===== src/rtl/bram_run_scheduler_if.sv =====
// Bundle of requester, accessor and status signals around bram_run_scheduler.
// slave  : the scheduler side.
// master : the requesters/accessor side that drives requests and run status.
interface bram_run_scheduler_if #(
    parameter int CNT_BIT = 31,
    parameter int TOTAL_W = 16
);
    logic               req0_i;
    logic [CNT_BIT-1:0] count0_i;
    logic               ack0_o;
    logic               done0_o;
    logic               req1_i;
    logic [CNT_BIT-1:0] count1_i;
    logic               ack1_o;
    logic               done1_o;
    logic               start_run_o;
    logic [CNT_BIT-1:0] run_count_o;
    logic               idle_i;
    logic               done_i;
    logic               busy_o;
    logic               grant_o;
    logic [TOTAL_W-1:0] run_total_o;
    logic               err_o;

    modport slave (
        input  req0_i, count0_i, req1_i, count1_i, idle_i, done_i,
        output ack0_o, done0_o, ack1_o, done1_o, start_run_o, run_count_o,
               busy_o, grant_o, run_total_o, err_o
    );

    modport master (
        output req0_i, count0_i, req1_i, count1_i, idle_i, done_i,
        input  ack0_o, done0_o, ack1_o, done1_o, start_run_o, run_count_o,
               busy_o, grant_o, run_total_o, err_o
    );
endinterface


===== src/rtl/bram_run_scheduler.sv =====
// Round-robin run scheduler in front of the BRAM accessor.
// Two requesters ask for runs of N words; one is granted at a time, the
// accessor is started with the granted count, and its done is returned to
// the granted requester as a one-cycle pulse. A completed-run counter is kept.
// Every output is a register fed from the decode of the current state, so
// outputs trail the state register by one cycle.
// Optional watchdog: define BRAM_SCHED_TIMEOUT_EN to abort a WAIT that lasts
// TIMEOUT cycles without done_i and raise a sticky err_o.
module bram_run_scheduler #(
    parameter int CNT_BIT = 31,
    parameter int TOTAL_W = 16,
    parameter int TIMEOUT = 1024
) (
    input  logic                    clk,
    input  logic                    reset_n,
    bram_run_scheduler_if.slave     bus
);

    typedef enum logic [1:0] {
        S_IDLE  = 2'd0,
        S_START = 2'd1,
        S_WAIT  = 2'd2,
        S_DONE  = 2'd3
    } state_t;

    state_t               r_state;
    state_t               w_next;

    logic                 r_ptr;
    logic                 r_grant;
    logic                 r_zero;
    logic [CNT_BIT-1:0]   r_run_count;
    logic [TOTAL_W-1:0]   r_total;
    logic                 r_start;
    logic                 r_ack0;
    logic                 r_ack1;
    logic                 r_done0;
    logic                 r_done1;
    logic                 r_busy;

    logic                 w_req0;
    logic                 w_req1;
    logic                 w_win;
    logic [CNT_BIT-1:0]   w_win_count;
    logic                 w_grant_en;
    logic                 w_start;
    logic                 w_ack_any;
    logic                 w_done_any;
    logic                 w_busy;
    logic                 w_to_hit;

`ifdef BRAM_SCHED_TIMEOUT_EN
    localparam int TO_W = (TIMEOUT > 2) ? $clog2(TIMEOUT) : 1;

    logic [TO_W-1:0]      r_to_cnt;
    logic                 r_err;

    // Watchdog counter: held at zero outside WAIT, so it starts from zero on WAIT entry.
    always_ff @(posedge clk or negedge reset_n) begin
        if (!reset_n) begin
            r_to_cnt <= '0;
        end else if (r_state != S_WAIT) begin
            r_to_cnt <= '0;
        end else begin
            r_to_cnt <= r_to_cnt + 1'b1;
        end
    end

    assign w_to_hit = (r_state == S_WAIT) && !bus.done_i &&
                      (r_to_cnt == TO_W'(TIMEOUT - 1));

    // Sticky error flag: only a reset clears it.
    always_ff @(posedge clk or negedge reset_n) begin
        if (!reset_n) begin
            r_err <= 1'b0;
        end else if (w_to_hit) begin
            r_err <= 1'b1;
        end
    end

    assign bus.err_o = r_err;
`else
    assign w_to_hit  = 1'b0;
    assign bus.err_o = 1'b0;
`endif

    // State register.
    always_ff @(posedge clk or negedge reset_n) begin
        if (!reset_n) begin
            r_state <= S_IDLE;
        end else begin
            r_state <= w_next;
        end
    end

    // Arbitration, next state and output decode of the current state.
    always_comb begin
        // A request seen while its own ack is on the wire is the one just
        // served (zero-count runs return to IDLE that early); ignore it.
        w_req0      = bus.req0_i & ~r_ack0;
        w_req1      = bus.req1_i & ~r_ack1;
        w_win       = (w_req0 && w_req1) ? r_ptr : w_req1;
        w_win_count = w_win ? bus.count1_i : bus.count0_i;
        w_grant_en  = 1'b0;
        w_next      = r_state;

        case (r_state)
            S_IDLE: begin
                if ((w_req0 || w_req1) && bus.idle_i) begin
                    w_grant_en = 1'b1;
                    w_next     = (w_win_count == '0) ? S_DONE : S_START;
                end
            end
            S_START: w_next = S_WAIT;
            S_WAIT: begin
                if (bus.done_i || w_to_hit) begin
                    w_next = S_DONE;
                end
            end
            S_DONE:  w_next = S_IDLE;
            default: w_next = S_IDLE;
        endcase

        w_start    = (r_state == S_START);
        w_ack_any  = w_start || ((r_state == S_DONE) && r_zero);
        w_done_any = (r_state == S_DONE);
        w_busy     = (r_state != S_IDLE);
    end

    // Latch winner index and its count at grant time; run_count_o holds until the next grant.
    always_ff @(posedge clk or negedge reset_n) begin
        if (!reset_n) begin
            r_grant     <= 1'b0;
            r_run_count <= '0;
            r_zero      <= 1'b0;
        end else if (w_grant_en) begin
            r_grant     <= w_win;
            r_run_count <= w_win_count;
            r_zero      <= (w_win_count == '0);
        end
    end

    // On completion hand priority to the other requester and count the run (wraps).
    always_ff @(posedge clk or negedge reset_n) begin
        if (!reset_n) begin
            r_ptr   <= 1'b0;
            r_total <= '0;
        end else if (r_state == S_DONE) begin
            r_ptr   <= ~r_grant;
            r_total <= r_total + 1'b1;
        end
    end

    // Registered pulse and status outputs, steered to the granted requester.
    always_ff @(posedge clk or negedge reset_n) begin
        if (!reset_n) begin
            r_start <= 1'b0;
            r_ack0  <= 1'b0;
            r_ack1  <= 1'b0;
            r_done0 <= 1'b0;
            r_done1 <= 1'b0;
            r_busy  <= 1'b0;
        end else begin
            r_start <= w_start;
            r_ack0  <= w_ack_any  & ~r_grant;
            r_ack1  <= w_ack_any  &  r_grant;
            r_done0 <= w_done_any & ~r_grant;
            r_done1 <= w_done_any &  r_grant;
            r_busy  <= w_busy;
        end
    end

    assign bus.start_run_o = r_start;
    assign bus.ack0_o      = r_ack0;
    assign bus.ack1_o      = r_ack1;
    assign bus.done0_o     = r_done0;
    assign bus.done1_o     = r_done1;
    assign bus.busy_o      = r_busy;
    assign bus.grant_o     = r_grant;
    assign bus.run_count_o = r_run_count;
    assign bus.run_total_o = r_total;

endmodule

===== src/flat_wrapper.sv =====
// flat-port wrapper written by rule: the top's interface ports become plain ports
module bram_run_scheduler_flat 
#(
    parameter int CNT_BIT = 31,
    parameter int TOTAL_W = 16,
    parameter int TIMEOUT = 1024
)
  (clk, reset_n, bus_req0_i, bus_count0_i, bus_req1_i, bus_count1_i, bus_idle_i, bus_done_i, bus_ack0_o, bus_done0_o, bus_ack1_o, bus_done1_o, bus_start_run_o, bus_run_count_o, bus_busy_o, bus_grant_o, bus_run_total_o, bus_err_o);
  bram_run_scheduler_if #(.CNT_BIT(CNT_BIT), .TOTAL_W(TOTAL_W)) bus_i ();
  input  logic clk;
  input  logic reset_n;
  input wire logic [$bits(bus_i.req0_i)-1:0] bus_req0_i;
  input wire logic [$bits(bus_i.count0_i)-1:0] bus_count0_i;
  input wire logic [$bits(bus_i.req1_i)-1:0] bus_req1_i;
  input wire logic [$bits(bus_i.count1_i)-1:0] bus_count1_i;
  input wire logic [$bits(bus_i.idle_i)-1:0] bus_idle_i;
  input wire logic [$bits(bus_i.done_i)-1:0] bus_done_i;
  output wire logic [$bits(bus_i.ack0_o)-1:0] bus_ack0_o;
  output wire logic [$bits(bus_i.done0_o)-1:0] bus_done0_o;
  output wire logic [$bits(bus_i.ack1_o)-1:0] bus_ack1_o;
  output wire logic [$bits(bus_i.done1_o)-1:0] bus_done1_o;
  output wire logic [$bits(bus_i.start_run_o)-1:0] bus_start_run_o;
  output wire logic [$bits(bus_i.run_count_o)-1:0] bus_run_count_o;
  output wire logic [$bits(bus_i.busy_o)-1:0] bus_busy_o;
  output wire logic [$bits(bus_i.grant_o)-1:0] bus_grant_o;
  output wire logic [$bits(bus_i.run_total_o)-1:0] bus_run_total_o;
  output wire logic [$bits(bus_i.err_o)-1:0] bus_err_o;
  assign bus_i.req0_i = bus_req0_i;
  assign bus_i.count0_i = bus_count0_i;
  assign bus_i.req1_i = bus_req1_i;
  assign bus_i.count1_i = bus_count1_i;
  assign bus_i.idle_i = bus_idle_i;
  assign bus_i.done_i = bus_done_i;
  assign bus_ack0_o = bus_i.ack0_o;
  assign bus_done0_o = bus_i.done0_o;
  assign bus_ack1_o = bus_i.ack1_o;
  assign bus_done1_o = bus_i.done1_o;
  assign bus_start_run_o = bus_i.start_run_o;
  assign bus_run_count_o = bus_i.run_count_o;
  assign bus_busy_o = bus_i.busy_o;
  assign bus_grant_o = bus_i.grant_o;
  assign bus_run_total_o = bus_i.run_total_o;
  assign bus_err_o = bus_i.err_o;
  bram_run_scheduler #(.CNT_BIT(CNT_BIT), .TOTAL_W(TOTAL_W), .TIMEOUT(TIMEOUT)) u_core (.clk(clk), .reset_n(reset_n), .bus(bus_i));
endmodule

===== config.mk =====
export PLATFORM = asap7
export DESIGN_NAME = bram_run_scheduler_flat
export DESIGN_NICKNAME = d
export VERILOG_FILES = /design/src/rtl/bram_run_scheduler_if.sv /design/src/rtl/bram_run_scheduler.sv /design/src/flat_wrapper.sv
export SDC_FILE = /design/constraint.sdc
export NUM_CORES = 1
export LEC_CHECK = 0
export BUFFER_PORTS_ARGS = -buffer_cell BUFx2_ASAP7_75t_R
export CAP_MARGIN = 40
export CELL_PAD_IN_SITES_DETAIL_PLACEMENT = 0
export CELL_PAD_IN_SITES_GLOBAL_PLACEMENT = 1
export CORE_UTILIZATION = 36
export CORNER = TC
export CTS_CLUSTER_SIZE = 24
export DETAILED_ROUTE_END_ITERATION = 16
export HOLD_SLACK_MARGIN = 12.0
export PLACE_DENSITY_LB_ADDON = 0.1
export SYNTH_ARGS = -nofsm -noshare
export SYNTH_HDL_FRONTEND = slang
export SYNTH_SLANG_ARGS = --single-unit

===== constraint.sdc =====
# times in ps, capacitances in fF
create_clock -name clk -period 370 [get_ports clk]
set_input_delay 0 -clock clk [delete_from_list [all_inputs] [get_ports clk]]
set_output_delay 0 -clock clk [all_outputs]
set_load 1 [all_outputs]

# Word-level counts from Yosys, hierarchy flattened
# Index checks and enable logic that the tools add are counted.
# W data, S select, Z words.
op_classes:
  addsub: 1
  n_eq_ne: 5
  mux: 8
  n_bitwise: 9
  reduce_logical: 9
ops:
  columns: ["cell", "count"]
  rows:
  - ["$logic_not A31 Y1", 1]
  - ["$mux W31", 1]
  - ["$add A16 B1 Y16 const B", 1]
  - ["$pmux W2 S4", 1]
  - ["$and A1 B1 Y1", 6]
  - ["$mux W2", 3]
  - ["$eq A2 B2 Y1 const B", 2]
  - ["$logic_and A1 B1 Y1", 3]
  - ["$mux W1", 3]
  - ["$not A1 Y1", 3]
  - ["$eq A2 B1 Y1 const B", 1]
  - ["$logic_not A2 Y1", 1]
  - ["$logic_or A1 B1 Y1", 2]
  - ["$ne A2 B1 Y1 const B", 1]
  - ["$ne A2 B2 Y1 const B", 1]
  - ["$reduce_and A2 Y1", 1]
  - ["$reduce_bool A2 Y1", 1]
word_totals:
  ff_bits: 58
  input_bits: 68
  output_inout_bits: 55

# Logic depth before layout (Yosys ltp)
# Gate-level depths: netlist of the first run.
depth:
  depth_word: 9
  depth_mapped: 6
  depth_no_buf: 5

# Worst setup path after synthesis of the first run
# No wires, ideal clock.
synth_timing:
  kind: "flip-flop to flip-flop"
  from: "register u_core.r_state[0]"
  to: "register u_core.r_total[15], in the netlist u_core.bus.run_total_o[15]"
  setup_ps: 24.6
  arrival_ps: 335.1
  required_ps: 345.4
  setup_slack_ps: 10.3
  path_stages_with_launch: 7
  path_buffers: 1
  synth_period_minus_slack_ps: 359.7
  cell_sequence: "DFFASRHQNx1 > BUFx3 > OR5x1 > OR5x1 > OR5x1 > OR5x1 > XNOR2x1"
synth_via:
  elab_chain_cells: 1
synth_lines:
  columns: ["element", "line", "source"]
  rows:
  - ["from (decl)", "bram_run_scheduler.sv:26", "state_t r_state;"]
  - ["from (signal assigned)", "bram_run_scheduler.sv:92", "r_state <= w_next;"]
  - ["$eq A2 B2 Y1", "bram_run_scheduler.sv:148", "end else if (r_state == S_DONE) begin"]
  - ["to (signal assigned)", "bram_run_scheduler.sv:150", "r_total <= r_total + 1'b1;"]
  - ["to (decl)", "bram_run_scheduler.sv:33", "logic [TOTAL_W-1:0] r_total;"]
# No other way between the ends.
# A chain may end at the register's enable or synchronous reset.

# Final worst setup path of the first run
layout_timing:
  from: "register u_core.r_total[1], in the netlist u_core.bus.run_total_o[1]"
  to: "register u_core.r_total[14], in the netlist u_core.bus.run_total_o[14]"
layout_via:
  elab_chain_cells: 1
layout_lines:
  columns: ["element", "line"]
  rows:
  - ["$add A16 B1 Y16", "bram_run_scheduler.sv:150"]
# No other way between the ends.

==> results of run 1 <==
## cells in the mapped netlist (all sizes together)
cell type / count / area share [%]
AND2: 70 / 13
AND3: 4 / 0.76
AO21: 3 / 0.57
AO22: 2 / 0.57
AO32: 1 / 0.25
AOI21: 1 / 0.25
AOI22: 1 / 0.32
BUF: 15 / 2.4
DFFASRHQN: 58 / 48
INV: 59 / 5.6
NAND2: 3 / 0.57
NAND3: 1 / 0.35
NOR2: 3 / 0.57
OA21: 31 / 6.9
OA211: 2 / 0.51
OAI21: 3 / 0.76
OR2: 4 / 0.76
OR3: 40 / 7.6
OR4: 19 / 4.2
OR5: 4 / 1.0
TIEHI: 1 / 0.095
TIELO: 1 / 0.095
XNOR2: 13 / 4.6
## layout by cell type (no fill, tap or decap)
cell                     count
BUFx3_ASAP7_75t_R            9
DFFASRHQNx1_ASAP7_75t_R     58
OA211x2_ASAP7_75t_R          2
INVx3_ASAP7_75t_R            2
OR3x1_ASAP7_75t_R           40
INVx1_ASAP7_75t_R           59
AND2x2_ASAP7_75t_R          70
AOI22x1_ASAP7_75t_R          1
OAI21x1_ASAP7_75t_R          3
BUFx2_ASAP7_75t_R          202
BUFx4_ASAP7_75t_R            9
AOI21x1_ASAP7_75t_R          1
XNOR2x1_ASAP7_75t_R          1
OR5x1_ASAP7_75t_R            4
AO22x1_ASAP7_75t_R           2
NAND3x1_ASAP7_75t_R          1
XNOR2x2_ASAP7_75t_R         12
OR4x1_ASAP7_75t_R           19
TIELOx1_ASAP7_75t_R          1
AO21x1_ASAP7_75t_R           3
NOR2x1_ASAP7_75t_R           3
OA21x2_ASAP7_75t_R          31
AO32x1_ASAP7_75t_R           1
TIEHIx1_ASAP7_75t_R         58
BUFx8_ASAP7_75t_R            2
NAND2x1_ASAP7_75t_R          3
AND3x1_ASAP7_75t_R           4
OR2x2_ASAP7_75t_R            4
## sequential cells by signal, indices dropped and copies added (netlist names)
signal,flops
u_core.bus.busy_o,1
u_core.r_state,2
u_core.bus.run_count_o,31
u_core.bus.start_run_o,1
u_core.r_zero,1
u_core.bus.ack0_o,1
u_core.r_ptr,1
u_core.bus.ack1_o,1
u_core.bus.run_total_o,16
u_core.bus.done0_o,1
u_core.bus.done1_o,1
u_core.bus.grant_o,1
## stage by stage
step | cells | cell area (um^2) | setup WS (ps) | power (W)
6_report | 687 | 66.6 | 22.7 | 0.000834
5_1_grt | 687 | 66.6 | 15.2 | 0.000873
4_1_cts | 687 | 66.6 | 21.3 | 0.000843
3_5_place_dp | 593 | 59.3 | 24.6 | 0.000679
3_3_place_gp | 593 | 59.3 | 28.9 | 0.000677
2_1_floorplan | 396 | 48.4 | 10.3 | 0.000558
## per-layer routing
layer  part of all wire (%)  global-route usage (%)  up-vias  routed length [um]
M7                        0                       0        -                   0
M6                        0                       0        0                   0
M5                      7.0                    4.71        0                  83
M4                      8.8                    3.13       88                 104
M3                       45                    15.4      249                 527
M2                       39                    18.4     2115                 464
M1                        -                       -     1552                   -
## worst max-delay path: stages, from the launching register on
cell and delay, ps:
DFFASRHQNx1_ASAP7_75t_R 70, OR5x1_ASAP7_75t_R 63, OR5x1_ASAP7_75t_R 57, OR5x1_ASAP7_75t_R 65
OR4x1_ASAP7_75t_R 44, XNOR2x2_ASAP7_75t_R 30
## where the power goes
| group | internal, W | leakage, nW | switching [W] |
|---|---|---|---|
| logic | 0.000224 | 39.6 | 0.000178 |
| registers | 0.000271 | 9.93 | 0.0000274 |
| clock network | 0.0000688 | 1.84 | 0.0000653 |
| total | 0.000564 | 51.4 | 0.000271 |
## how the worst max path moves through the flow
stage	slack, ps	from	endpoint
final	23	u_core.bus.run_total_o[1]	u_core.bus.run_total_o[14]
after detailed placement	25	u_core.bus.run_total_o[1]	u_core.bus.run_total_o[15]
after floorplan	10	u_core.r_state[0]	u_core.bus.run_total_o[15]
after global routing	15	u_core.bus.run_total_o[2]	u_core.bus.run_total_o[14]
after global placement	29	u_core.bus.run_total_o[2]	u_core.bus.run_total_o[15]
after CTS	21	u_core.bus.run_total_o[1]	u_core.bus.run_total_o[14]
## cells by family (layout without fill, tap and decap cells)
| group | Yosys count | after routing | share of synthesized area [%] |
|---|---|---|---|
| buffers and inverters | 74 | 283 | 8.03 |
| AND/OR/NAND/NOR | 148 | 148 | 29.2 |
| other | 2 | 59 | 0.190 |
| XOR/XNOR | 13 | 13 | 4.57 |
| AO/OA/AOI/OAI | 44 | 44 | 10.1 |
| flip-flops | 58 | 58 | 47.9 |
## final cells by class
cell class | count | area, um^2 | area share [%]
Tap cell | 82 | 2.39 | 3.59
Tie cell | 59 | 2.58 | 3.87
Clock inverter | 2 | 0.146 | 0.219
Clock buffer | 13 | 1.41 | 2.12
Inverter | 59 | 2.58 | 3.87
Sequential cell | 58 | 22.0 | 33.0
Multi-Input combinational cell | 205 | 20.2 | 30.3
Timing Repair Buffer | 209 | 15.4 | 23.1
==> implementation parameters, run 1 <==
Parameter                              Value

Outcome
  Outcome ... finished clean

Synthesis
  Portion of the post-synthesis area used by sequential elements ... 47.9%
  Synth Register Bits ... 58
  Mean cell area of the mapped netlist ... approximately 0.14 um^2
  Synthesized instance count ... roughly 340
  Post-synthesis cell type count ... 25
  Warnings, synthesis ... 1
  Cell area after synthesis ... 45.9 um^2

Floorplan
  Placeable Area ... ~120 um^2
  Initial cell density of the core ... between 30% and 40%
  Die Ht ... 13.3 um
  Top Ports ... approximately 120
  Horizontal die dimension ... about 13 um
  Overall die area ... 177 um^2
  Number of rows in the core area ... 41

Setup path
  End of the worst register-to-register path ... u_core.bus.run_total_o[14]
  Capturing element type of the critical path ... flop
  Maximum fanout along the worst path ... 5
  Reg-to-reg startpoint ... u_core.bus.run_total_o[1]
  Nature of the critical path startpoint ... flop
  Classification of the worst setup path ... reg -> reg
  Critical path required time ... 414 ps
  Register-to-Register Setup Slack ... around 23 ps
  Logic depth of the worst register-to-register path ... 5
  Data arrival time of the worst path ... 391 ps

Clock tree
  Number of sinks handled by clock tree synthesis ... 58
  Clock latency at the later pin of the worst-skew pair ... 62 ps
  Total of hold buffers inserted after clock tree synthesis ... 79
  CTS tree ... done
  Root buffer selected by CTS ... BUFx4_ASAP7_75t_R
  H-Tree Level Count ... 3
  Maximum count of clock buffers along a single path ... 2
  Clock transition at path regs ... approximately 20 ps
  Number of cells upsized or downsized after cts ... 0
  Count of buffers added by post-CTS timing repair for setup ... 0
  Total clock buffers created by CTS ... 9

Final layout
  Share of final-layout standard cells stronger than drive strength 1 ... between 50% and 60%
  Fraction of the core area covered by cells at the end of the flow ... between 50% and 60%
  Syn-to-layout area delta ... 45.1%
  # nets final ... 669
  Ant diodes ... 0
  Count of filler cells inserted in the layout ... ~760

Timing
  Setup violators final ... 0
  Worst hold slack after final layout ... 18.1 ps
  Max Freq ... approximately 2.9 GHz
  Max Transition Viols Final ... 0
  Tmin final ... approximately 350 ps
  Fin Setup TNS ... 0 ps
  Share of the cycle needed by the critical path after routing ... 93.9%
  Normalized max-slew margin ... 42.0%
  Final Hold Vio Count ... 0
  Worst Clk Skew ... 3.50 ps
  Unrepaired setup endpoints after global routing ... false
  Least-Margin Pin Slew ... 186 ps

Route
  TritonRoute pass-1 iters ... 3
  DRT antenna net count ... 0
  Detail-routed via count per cell ... 5.83
  Total wire length ... 1.18 mm
  Residual DRC ... 0
  Drt first-iter violations ... 43
  Average routed wire per standard cell ... around 1.7 um
  Vias ... roughly 4000

Global routing
  First-pass GRT wire length ... approximately 1.9 mm
  Pin count of the biggest net entering global routing ... between 40 and 50
  Residual overflow from global routing ... 0
  Combined global-route utilization of all metal layers ... 8.37%
  Vias in the first global route ... 3961

Hold path
  Min-Delay Startpoint ... bus_count1_i[11]
  Number of cells on the worst hold path ... 5
  WHS Endpoint ... u_core.bus.run_count_o[11]
  Class of the tightest hold or removal check ... in -> reg

Placement
  Port buffer count ... 121
  DPL Wire Length ... 865 um
  Gp weighted congestion ... 0.529

Power and ir drop
  Worst voltage drop across the vdd grid ... 7.43 mV
  PwrDens ... around 13000 nW/um^2
  Leakage dissipation ... a little over 50 nW

Run
  Max-cap check violation count ... 0
No activity file was read; power rests on OpenSTA's default activity.
==> inputs of run 2 (changes only) <==
- RECOVER_POWER: unset -> 50
==> implementation parameters, run 2 (synthesis results as in run 1) <==
Parameter                              Value

Outcome
  Outcome ... finished clean (unchanged)

Timing
  Max Transition Viols Final ... 0 (unchanged)
  Final Hold Vio Count ... 0 (unchanged)
  Setup violators final ... 0 (unchanged)
  Share of the cycle needed by the critical path after routing ... 93.9% (about the same)
  Fin Setup TNS ... 0 ps (unchanged)
  Unrepaired setup endpoints after global routing ... false (unchanged)
  Max Freq ... 2.88 GHz (about the same)
  Worst Clk Skew ... 3.52 ps (was 3.50 ps)
  Normalized max-slew margin ... 42.1% (was 42.0%)
  Tmin final ... 347 ps (about the same)
  Least-Margin Pin Slew ... 185 ps (was 186 ps)

Clock tree
  H-Tree Level Count ... 3 (unchanged)
  CTS tree ... done (unchanged)
  Maximum count of clock buffers along a single path ... 2 (unchanged)
  Number of sinks handled by clock tree synthesis ... 58 (unchanged)
  Total clock buffers created by CTS ... 9 (unchanged)
  Count of buffers added by post-CTS timing repair for setup ... 0 (unchanged)
  Clock latency at the later pin of the worst-skew pair ... 62 ps (about the same)
  Number of cells upsized or downsized after cts ... 0 (unchanged)
  Root buffer selected by CTS ... BUFx4_ASAP7_75t_R (unchanged)
  Clock transition at path regs ... 20 ps (about the same)

Setup path
  Data arrival time of the worst path ... 392 ps (was 391 ps)
  Reg-to-reg startpoint ... u_core.bus.run_total_o[1] (unchanged)
  Most common cell on crit path ... OR5x1_ASAP7_75t_R (unchanged)
  Cell chain of the critical path ... OR5x1 > OR5x1 > OR5x1 > OR4x1 > XNOR2x2 (unchanged)
  Launching element of the worst setup path ... u_core.bus.run_total_o[1] (unchanged)
  Critical path required time ... 414 ps (about the same)
  Cell with the largest stage delay on the worst path ... DFFASRHQNx1_ASAP7_75t_R (unchanged)
  Nature of the critical path startpoint ... flop (unchanged)
  Largest delay share family, worst path ... simple AND/OR/NAND/NOR gates (unchanged)
  Capturing element type of the critical path ... flop (unchanged)
  Max incr delay on CP ... 70 ps (about the same)
  CP bufs+invs ... 0 (unchanged)
  Classification of the worst setup path ... reg -> reg (unchanged)
  Maximum fanout along the worst path ... 5 (unchanged)

Placement
  Gp weighted congestion ... 0.529 (unchanged)
  DPL Wire Length ... 865 um (unchanged)
  Port buffer count ... 121 (unchanged)

Route
  DRT antenna net count ... 0 (unchanged)
  Total wire length ... 1.18 mm (unchanged)
  TritonRoute pass-1 iters ... 3 (unchanged)
  Drt first-iter violations ... 51 (was 43)
  Vias ... 4003 (was 4004)
  Residual DRC ... 0 (unchanged)
  Detail-routed via count per cell ... 5.83 (about the same)
  Average routed wire per standard cell ... 1.72 um (unchanged)

Final layout
  Multi-input combinational cell area ... 20.2 um^2 (unchanged)
  Leading cell type in the layout, fill and taps excluded ... BUFx2_ASAP7_75t_R (unchanged)
  Most used cells in the layout excluding fill and tap cells ... BUFx2_ASAP7_75t_R, AND2x2_ASAP7_75t_R, INVx1_ASAP7_75t_R (unchanged)
  Ant diodes ... 0 (unchanged)
  Number of flip-flops under the largest register name ... 31 (unchanged)
  Count of filler cells inserted in the layout ... 765 (was 763)
  # nets final ... 669 (unchanged)
  Syn-to-layout area delta ... 45.0% (was 45.1%)
  Share of final-layout standard cells stronger than drive strength 1 ... 56.7% (unchanged)
  Sequential Area ... 22.0 um^2 (unchanged)

Power and ir drop
  Overall power of the completed layout ... 0.000833 W (was 0.000834 W)
  PwrDens ... 12500 nW/um^2 (about the same)
  Worst voltage drop across the vdd grid ... 7.44 mV (was 7.43 mV)
  Leakage dissipation ... 51.3 nW (was 51.4 nW)

Global routing
  Residual overflow from global routing ... 0 (unchanged)
  Combined global-route utilization of all metal layers ... 8.37% (unchanged)
  First-pass GRT wire length ... 1.86 mm (unchanged)
  Vias in the first global route ... 3961 (unchanged)
  Pin count of the biggest net entering global routing ... 42 (unchanged)

Floorplan
  Horizontal die dimension ... 13.3 um (unchanged)
  Number of rows in the core area ... 41 (unchanged)
  Placeable Area ... 124 um^2 (unchanged)
  Die Ht ... 13.3 um (unchanged)
  Overall die area ... 177 um^2 (unchanged)
  Initial cell density of the core ... 36.9% (unchanged)
  Top Ports ... 123 (unchanged)

Hold path
  Class of the tightest hold or removal check ... in -> reg (unchanged)
  Min-Delay Startpoint ... bus_count1_i[11] (unchanged)

Run
  Max-cap check violation count ... 0 (unchanged)
[run 2: timing repair]
action,CTS,global route
endpoints found under the setup margin,0,0
hold endpoints to repair,75,0
hold buffers,79,0
[run 2: worst paths after layout]
kind                            cells past startpoint                    endpoint  slack (ps)
min in group asynchronous                           5          u_core.bus.done0_o          31
worst max-delay path                                5  u_core.bus.run_total_o[14]          23
worst min-delay path                                5  u_core.bus.run_count_o[11]          18
worst min register to register                      2  u_core.bus.run_total_o[15]          65
max in group asynchronous                           5  u_core.bus.run_count_o[20]         294
worst max register to register                      5  u_core.bus.run_total_o[14]          23
[run 2: report_power, final]
part / switching, W / internal (W)
Combinational: 0.000178 / 0.000223
Sequential: 0.0000272 / 0.000271
Clock: 0.0000654 / 0.0000688
Total: 0.000271 / 0.000562
[run 2: per-stage QoR]
stage / instances / area (um^2) / setup WS [ps] / hold WS [ps] / util, %
detailed placement: 593 / 59.3 / 24.6 / 41.7 / 47.7
global route: 687 / 66.6 / 15.2 / 13.7 / 53.6
finish: 687 / 66.6 / 22.6 / 18.1 / 53.6
global placement: 593 / 59.3 / 28.9 / 41.0 / 47.7
floorplan: 396 / 48.4 / 10.3 / -21.2 / -
CTS: 687 / 66.6 / 21.3 / 14.8 / 53.6
[run 2: cell type report]
type                    instances  area share [%]
flip-flops and latches         58            33.0
multi-input cells             205            30.3
repair buffers                209            23.0
inverters                      59            3.88
tie cells                      59            3.88
well taps                      82            3.59
clock buffers                  13            2.12
clock inverters                 2           0.219
[run 2: routing by layer]
layer / up-vias / wire length, um / GRT usage [%]
M5: 0 / 83 / 4.71
M1: 1552 / - / -
M7: - / 0 / 0
M3: 245 / 526 / 15.4
M6: 0 / 0 / 0
M2: 2118 / 465 / 18.4
M4: 88 / 104 / 3.13
[run 2: worst register-to-register path, stage by stage, from the launching register on]
cell	delay, ps
DFFASRHQNx1_ASAP7_75t_R	70
OR5x1_ASAP7_75t_R	63
OR5x1_ASAP7_75t_R	57
OR5x1_ASAP7_75t_R	65
OR4x1_ASAP7_75t_R	45
XNOR2x2_ASAP7_75t_R	30
